--- src/rtl/register_bank_sb_pkg.sv ---
// Shared CPU register-bank definitions: default widths, the hardwired-zero
// register index and the address type. Imported by the bank, its interface
// and its scoreboard.
package register_bank_sb_pkg;

  localparam int DEF_DATA_WIDTH = 32;
  localparam int DEF_ADDR_WIDTH = 5;

  typedef logic [DEF_ADDR_WIDTH-1:0] reg_addr_t;

  // Entry 0 is never stored and never pending; it always reads as zero.
  localparam reg_addr_t REG_ZERO = '0;

endpackage

--- src/rtl/register_bank_sb_if.sv ---
// Register-bank port bundle: writeback, issue-reserve and two read ports.
// master = decode/writeback side (drives strobes/addresses, receives data/busy).
// slave  = the register bank.
interface register_bank_sb_if
  import register_bank_sb_pkg::*;
#(
  parameter int DATA_WIDTH = DEF_DATA_WIDTH,
  parameter int ADDR_WIDTH = DEF_ADDR_WIDTH
);

  logic                  write_enable;
  logic [ADDR_WIDTH-1:0] write_address;
  logic [DATA_WIDTH-1:0] write_value;
  logic                  reserve_enable;
  logic [ADDR_WIDTH-1:0] reserve_address;
  logic [ADDR_WIDTH-1:0] read_address1;
  logic [ADDR_WIDTH-1:0] read_address2;
  logic [DATA_WIDTH-1:0] value1;
  logic [DATA_WIDTH-1:0] value2;
  logic                  busy1;
  logic                  busy2;
  logic [ADDR_WIDTH:0]   pending_count;

  modport master (
    output write_enable, write_address, write_value,
    output reserve_enable, reserve_address,
    output read_address1, read_address2,
    input  value1, value2, busy1, busy2, pending_count
  );

  modport slave (
    input  write_enable, write_address, write_value,
    input  reserve_enable, reserve_address,
    input  read_address1, read_address2,
    output value1, value2, busy1, busy2, pending_count
  );

endinterface

--- src/rtl/register_bank_sb_scoreboard.sv ---
// Pending-write scoreboard: one bit per register, set at issue, cleared at writeback.
// Ports: write/reserve strobes+addresses, two read addresses -> busy1/busy2 (comb),
// pending_count (registered popcount, maintained incrementally, never wraps).
module register_scoreboard #(
  parameter int ADDR_WIDTH = 5,
  parameter int BYPASS     = 1
) (
  input  logic                  clk,
  input  logic                  reset_n,
  input  logic                  write_enable,
  input  logic [ADDR_WIDTH-1:0] write_address,
  input  logic                  reserve_enable,
  input  logic [ADDR_WIDTH-1:0] reserve_address,
  input  logic [ADDR_WIDTH-1:0] read_address1,
  input  logic [ADDR_WIDTH-1:0] read_address2,
  output logic                  busy1,
  output logic                  busy2,
  output logic [ADDR_WIDTH:0]   pending_count
);

  localparam int NUM_REGS = 2 ** ADDR_WIDTH;
  localparam int CW       = ADDR_WIDTH + 1;

  logic [NUM_REGS-1:0] pending_q, pending_d;
  logic [CW-1:0]       count_q, count_d;
  logic                wr_hit, rsv_hit, set_new, clr_old;

  always_comb begin
    wr_hit  = write_enable && (write_address != '0);
    rsv_hit = reserve_enable && (reserve_address != '0);
    // A reserve on the same edge as a writeback to the same register wins:
    // the bit stays set, so no clear is counted for that register.
    set_new = rsv_hit && !pending_q[reserve_address];
    clr_old = wr_hit && pending_q[write_address] &&
              !(rsv_hit && (reserve_address == write_address));

    pending_d = pending_q;
    if (wr_hit)  pending_d[write_address]   = 1'b0;
    if (rsv_hit) pending_d[reserve_address] = 1'b1;

    count_d = count_q + CW'(set_new) - CW'(clr_old);
  end

  always_ff @(posedge clk or negedge reset_n) begin
    if (!reset_n) begin
      pending_q <= '0;
      count_q   <= '0;
    end else begin
      pending_q <= pending_d;
      count_q   <= count_d;
    end
  end

  // A writeback landing this cycle satisfies the reader when forwarding is on.
  always_comb begin
    busy1 = pending_q[read_address1] &&
            !((BYPASS != 0) && write_enable && (write_address == read_address1));
    busy2 = pending_q[read_address2] &&
            !((BYPASS != 0) && write_enable && (write_address == read_address2));
  end

  assign pending_count = count_q;

endmodule

--- src/rtl/register_bank_sb.sv ---
// Register bank: 2**ADDR_WIDTH x DATA_WIDTH file, entry 0 hardwired zero, two
// combinational read ports, one synchronous write port, optional write-to-read
// bypass and a pending-write scoreboard (busy1/busy2, pending_count).
// Ports: clk, reset_n (async active-low), bus (register_bank_sb_if.slave).
module register_bank_sb
  import register_bank_sb_pkg::*;
#(
  parameter int DATA_WIDTH = DEF_DATA_WIDTH,
  parameter int ADDR_WIDTH = DEF_ADDR_WIDTH,
  parameter int BYPASS     = 1
) (
  input  logic               clk,
  input  logic               reset_n,
  register_bank_sb_if.slave  bus
);

  localparam int NUM_REGS = 2 ** ADDR_WIDTH;

  logic [DATA_WIDTH-1:0] regs [NUM_REGS];

  // Entry 0 is held at zero by reset and never written.
  always_ff @(posedge clk or negedge reset_n) begin
    if (!reset_n) begin
      for (int i = 0; i < NUM_REGS; i++) regs[i] <= '0;
    end else if (bus.write_enable && (bus.write_address != '0)) begin
      regs[bus.write_address] <= bus.write_value;
    end
  end

  function automatic logic [DATA_WIDTH-1:0] read_port(
    input logic [ADDR_WIDTH-1:0] addr,
    input logic [DATA_WIDTH-1:0] stored,
    input logic                  we,
    input logic [ADDR_WIDTH-1:0] wa,
    input logic [DATA_WIDTH-1:0] wv
  );
    if (addr == '0)                             return '0;
    if ((BYPASS != 0) && we && (wa == addr))    return wv;
    return stored;
  endfunction

  always_comb begin
    bus.value1 = read_port(bus.read_address1, regs[bus.read_address1],
                           bus.write_enable, bus.write_address, bus.write_value);
    bus.value2 = read_port(bus.read_address2, regs[bus.read_address2],
                           bus.write_enable, bus.write_address, bus.write_value);
  end

  register_scoreboard #(
    .ADDR_WIDTH (ADDR_WIDTH),
    .BYPASS     (BYPASS)
  ) u_scoreboard (
    .clk             (clk),
    .reset_n         (reset_n),
    .write_enable    (bus.write_enable),
    .write_address   (bus.write_address),
    .reserve_enable  (bus.reserve_enable),
    .reserve_address (bus.reserve_address),
    .read_address1   (bus.read_address1),
    .read_address2   (bus.read_address2),
    .busy1           (bus.busy1),
    .busy2           (bus.busy2),
    .pending_count   (bus.pending_count)
  );

endmodule

--- src/flat_wrapper.sv ---
// flat-port wrapper written by rule: the top's interface ports become plain ports
module register_bank_sb_flat import register_bank_sb_pkg::*;
#(
  parameter int DATA_WIDTH = DEF_DATA_WIDTH,
  parameter int ADDR_WIDTH = DEF_ADDR_WIDTH,
  parameter int BYPASS     = 1
)
  (clk, reset_n, bus_write_enable, bus_write_address, bus_write_value, bus_reserve_enable, bus_reserve_address, bus_read_address1, bus_read_address2, bus_value1, bus_value2, bus_busy1, bus_busy2, bus_pending_count);
  register_bank_sb_if #(.DATA_WIDTH(DATA_WIDTH), .ADDR_WIDTH(ADDR_WIDTH)) bus_i ();
  input  logic clk;
  input  logic reset_n;
  input wire logic [$bits(bus_i.write_enable)-1:0] bus_write_enable;
  input wire logic [$bits(bus_i.write_address)-1:0] bus_write_address;
  input wire logic [$bits(bus_i.write_value)-1:0] bus_write_value;
  input wire logic [$bits(bus_i.reserve_enable)-1:0] bus_reserve_enable;
  input wire logic [$bits(bus_i.reserve_address)-1:0] bus_reserve_address;
  input wire logic [$bits(bus_i.read_address1)-1:0] bus_read_address1;
  input wire logic [$bits(bus_i.read_address2)-1:0] bus_read_address2;
  output wire logic [$bits(bus_i.value1)-1:0] bus_value1;
  output wire logic [$bits(bus_i.value2)-1:0] bus_value2;
  output wire logic [$bits(bus_i.busy1)-1:0] bus_busy1;
  output wire logic [$bits(bus_i.busy2)-1:0] bus_busy2;
  output wire logic [$bits(bus_i.pending_count)-1:0] bus_pending_count;
  assign bus_i.write_enable = bus_write_enable;
  assign bus_i.write_address = bus_write_address;
  assign bus_i.write_value = bus_write_value;
  assign bus_i.reserve_enable = bus_reserve_enable;
  assign bus_i.reserve_address = bus_reserve_address;
  assign bus_i.read_address1 = bus_read_address1;
  assign bus_i.read_address2 = bus_read_address2;
  assign bus_value1 = bus_i.value1;
  assign bus_value2 = bus_i.value2;
  assign bus_busy1 = bus_i.busy1;
  assign bus_busy2 = bus_i.busy2;
  assign bus_pending_count = bus_i.pending_count;
  register_bank_sb #(.DATA_WIDTH(DATA_WIDTH), .ADDR_WIDTH(ADDR_WIDTH), .BYPASS(BYPASS)) u_core (.clk(clk), .reset_n(reset_n), .bus(bus_i));
endmodule
--- config.mk ---
export PLATFORM = ihp-sg13g2
export DESIGN_NAME = register_bank_sb_flat
export DESIGN_NICKNAME = d
export VERILOG_FILES = /design/src/rtl/register_bank_sb_pkg.sv /design/src/rtl/register_bank_sb_if.sv /design/src/rtl/register_bank_sb_scoreboard.sv /design/src/rtl/register_bank_sb.sv /design/src/flat_wrapper.sv
export SDC_FILE = /design/constraint.sdc
export NUM_CORES = 2
export LEC_CHECK = 0
export BUFFER_PORTS_ARGS = -buffer_cell sg13g2_buf_1
export CAP_MARGIN = 15
export CORE_MARGIN = 20
export CORE_UTILIZATION = 62
export CTS_CLUSTER_SIZE = 6
export DETAILED_ROUTE_END_ITERATION = 8
export PLACE_DENSITY = 0.8
export SKIP_LAST_GASP = 1
export SLEW_MARGIN = 20
export SYNTH_ARGS = -nofsm -noshare
export SYNTH_HDL_FRONTEND = slang
export SYNTH_SLANG_ARGS = --single-unit
--- constraint.sdc ---
create_clock -name clk -period 1.6 [get_ports clk]
set_input_delay 0.08 -clock clk [delete_from_list [all_inputs] [get_ports clk]]
set_output_delay 0.08 -clock clk [all_outputs]
set_load 0.005 [all_outputs]
==> impl_metrics.yaml <==
outcome:
  run_status: "finished, violations left"
  failed_checks: "max-fanout violations, negative setup slack"
setup_path:
  crit-reg2reg-capture: "u_core.u_scoreboard.pending_count[1]"
  worst-endpoint-required_ps: 1520
  series_of_cell_instances_along_the_critical_path: "mux4_1, nor2b_1, nor3_1, a21o_1, o21ai_1, a221oi_1, buf_2"
  rrSetupSlack_ps: 80
  timing.setup.critical_path_class: "flop to output port"
  worst_ep_arrival_time_ps: 1660
  critical_path.max_stage_delay_ps: 370
  ff2ff_path_depth: 9
  startpoint_type: "flop"
  crit_path_top_delay_cell: "a221oi_1"
  cp_max_fo: 3
  timing.rr.start: "u_core.u_scoreboard.pending_q[17]"
  timing.critical_path.to_type: "output port"
timing:
  max_frequency_ghz: 0.574
  final.setup.worst_slack_ps: -142
  number_of_max_fanout_violations_in_the_final_report: 1
  final.period_utilization: 1.09
  final.hold.worst_slack_ps: 88.1
  report.final.slew_viol_count: 0
  fin_skew_ps: 13.4
  final_hold_violating_endpoints: 0
  fin_crit_ps: 1740
  max-slew-margin-rel: 0.834
  grt_setup_unrepaired: "yes"
  finalSetupViolations: 24
  max_slew.worst_pin.slew_ps: 416
global_route:
  grt_antenna_before_repair: 0
  wire_length_of_the_first_global_routing_pass_um: 379000
  grt_max_degree: 17
  grt_pass1_vias: 42100
  grt_util_all_layers: 0.164
  grt_remaining_overflow: 0
route:
  drt_first_iter_violations: 4164
  routed_wire_length_per_instance_um: 53.7
  dr_wl_metal3_um: 121000
  drt_wl_total_um: 273000
  metal4_length_um: 22200
  detail-route-antenna-nets: 0
  vias: 43200
  viasPerCell: 8.49
  remaining_drc_errors: 0
  post_route_metal2_wirelength_um: 130000
  drt_first_pass_iters: 5
logic_synthesis:
  yosys.cell_count.top_type: "mux2_1"
  most_used_flip_flop_cell_after_synthesis: "dfrbpq_1"
  synth_comb_area_leader: "multiplexers"
  ys_seq_elements: 1029
  synthesis.instances: 4033
  yosys.area_share.simple: 0.0366
  yosys-mux-area-fraction: 0.387
  synthesis.area_um2: 105000
  synth_cell_types: 36
  synth.area.top_cells: "dfrbpq_1, mux2_1, mux4_1, buf_4, buf_2"
  synth_top_area_share: 0.482
  yosys.area_share.xor_xnor: 0.00278
  synth_area_per_cell_um2: 25.9
  synthesis.nets: 4089
  sequential_element_share_of_the_synthesized_area: 0.482
  synth_warnings: 1
  synth_compound_area_frac: 0.0325
  post_synth_top_area_cell: "dfrbpq_1"
  synth_top_cells_by_count: "mux2_1, dfrbpq_1, mux4_1"
place:
  preCtsSetupSlack_ps: -680
  dp.final_hpwl_um: 185000
  gp_congestion: 0.499
  port-buffer-count: 127
pwr:
  ir_worst_vdd_mv: 13.2
  switching_share: 0.195
  power_switching_mw: 17.0
  cellPowerDensity_nw_per_um2: 689
  p_seq_frac: 0.512
  clkPwrFrac: 0.350
  pwr-share-comb: 0.137
  power_leakage_nw: 3850
  cellInternalPower_mw: 70.3
min_path:
  whs_endpoint: "u_core.u_scoreboard.pending_q[19]"
  beginning_of_the_worst_hold_path: "bus_reserve_address[4]"
  holdPathStages: 4
  worst_hold_path_type: "primary input to flop"
floorplanning:
  initial_utilization: 0.630
  floorplan.rows: 107
  well_tap_count: 0
  io_pins: 128
  core_region_area_um2: 166000
  die_h_um: 451
  floorplan.die.width_um: 451
  floorplan.die_area_um2: 203000
cts:
  worstSkewPairLatency_ps: 420
  tritoncts_num_sinks: 1029
  cts_tree: "built"
  cts_root_buffer: "buf_16"
  clk_pin_slew_worst_paths_ps: 20
  htree_num_levels: 5
  tritoncts.num_buffers: 221
  max-clock-path-buffers: 4
flow_run:
  maxCapViolCount: 0
cells_and_area:
  nNetsFinal: 5135
  area_delta_synth_final_pct: 21.2
  finalCoreUtilization: 0.764
  final_layout_size_suffix_gt1_frac: 0.262
  insertedDiodeCount: 0
power groups by stage:
stage,Clock (mW),Sequential [mW],Combinational (mW)
global placement,0,44.1,10.4
global route,31.3,45.0,12.6
finish,30.6,44.8,12.0
floorplan,0,43.2,8.08
detailed placement,0,44.3,10.7
CTS,30.2,44.3,11.3
metrics by stage:
stage,cell area (um^2),TNS (ps),power (mW),instances
after floorplan,105000,0,51.3,4033
after global placement,113000,-6370,54.6,4695
after detailed placement,113000,-18630,55.0,4698
after CTS,126000,-1940,85.9,5037
after global routing,127000,-6040,88.9,5090
final,127000,-1050,87.4,5090
per-layer routing:
layer / up-vias / global-route usage / part of all wire
Metal1: 18800 / - / -
Metal2: 21700 / 0.393 / 0.47
Metal3: 2618 / 0.266 / 0.44
Metal4: 86 / 0.0128 / 0.081
Metal5: - / 0 / 0.0024
worst max path at each step:
stage / start / to / slack, ps / cells past startpoint
after floorplan: u_core.u_scoreboard.pending_q[19] / u_core.u_scoreboard.pending_count[1] / 220 / 9
after global placement: bus_read_address2[2] / bus_value2[26] / -340 / 11
after detailed placement: bus_read_address2[2] / bus_value2[26] / -680 / 12
after CTS: u_core.regs[589] / bus_value2[13] / -170 / 7
after global routing: u_core.regs[966] / bus_value2[6] / -240 / 7
final: u_core.regs[966] / bus_value2[6] / -140 / 7
layout by cell type, fill, tap and decap left out, drive strengths merged:
cell	instances
o21ai	88
nand3b	1
a221oi	84
nor4	38
nand3	26
mux4	522
inv	19
or2	10
nor2b	44
xnor2	8
xor2	12
dfrbpq	1029
or4	1
dlygate4sd3	28
nor2	187
and4	2
a21oi	33
buf	1587
mux2	1133
a21o	10
nand4	6
a22oi	87
and3	3
nand2	35
nor3	28
and2	15
nand2b	54
worst max-delay path: cells and delay by family, from the launching register on:
family                 cells  cell delay [ps]
AOI/OAI and AO/OA          3              530
DFF                        1              210
muxes                      1              190
buffers and inverters      1              180
and+or+nand+nor            2              140
cell families (layout without fill, tap and decap cells):
logic type      after synthesis  after routing
compound gates              302            302
xor+xnor                     20             20
buf+inv                     577           1634
flops                      1029           1029
mux                        1655           1655
simple gates                450            450
area by class of cell:
cell class                      instances  area [um^2]
Clock buffer                          234        10600
Fill cell                            5219        39200
Inverter                               19          107
Multi-Input combinational cell       2427        48600
Sequential cell                      1029        51000
Timing Repair Buffer                 1381        16400
registers in the layout (all words and copies together) (netlist names):
name                               cells
u_core.regs                          992
u_core.u_scoreboard.pending_count      6
u_core.u_scoreboard.pending_q         31
timing repair:
item | 4_1_cts | 5_1_grt
endpoints found under the hold margin | 96 | 2
setup endpoints to repair | 66 | 71
hold buffers | 27 | 1
pin swaps | 102 | 116
setup buffers | 90 | 56
gates resized for setup | 327 | 250
Power figures use the tool's default switching activity.
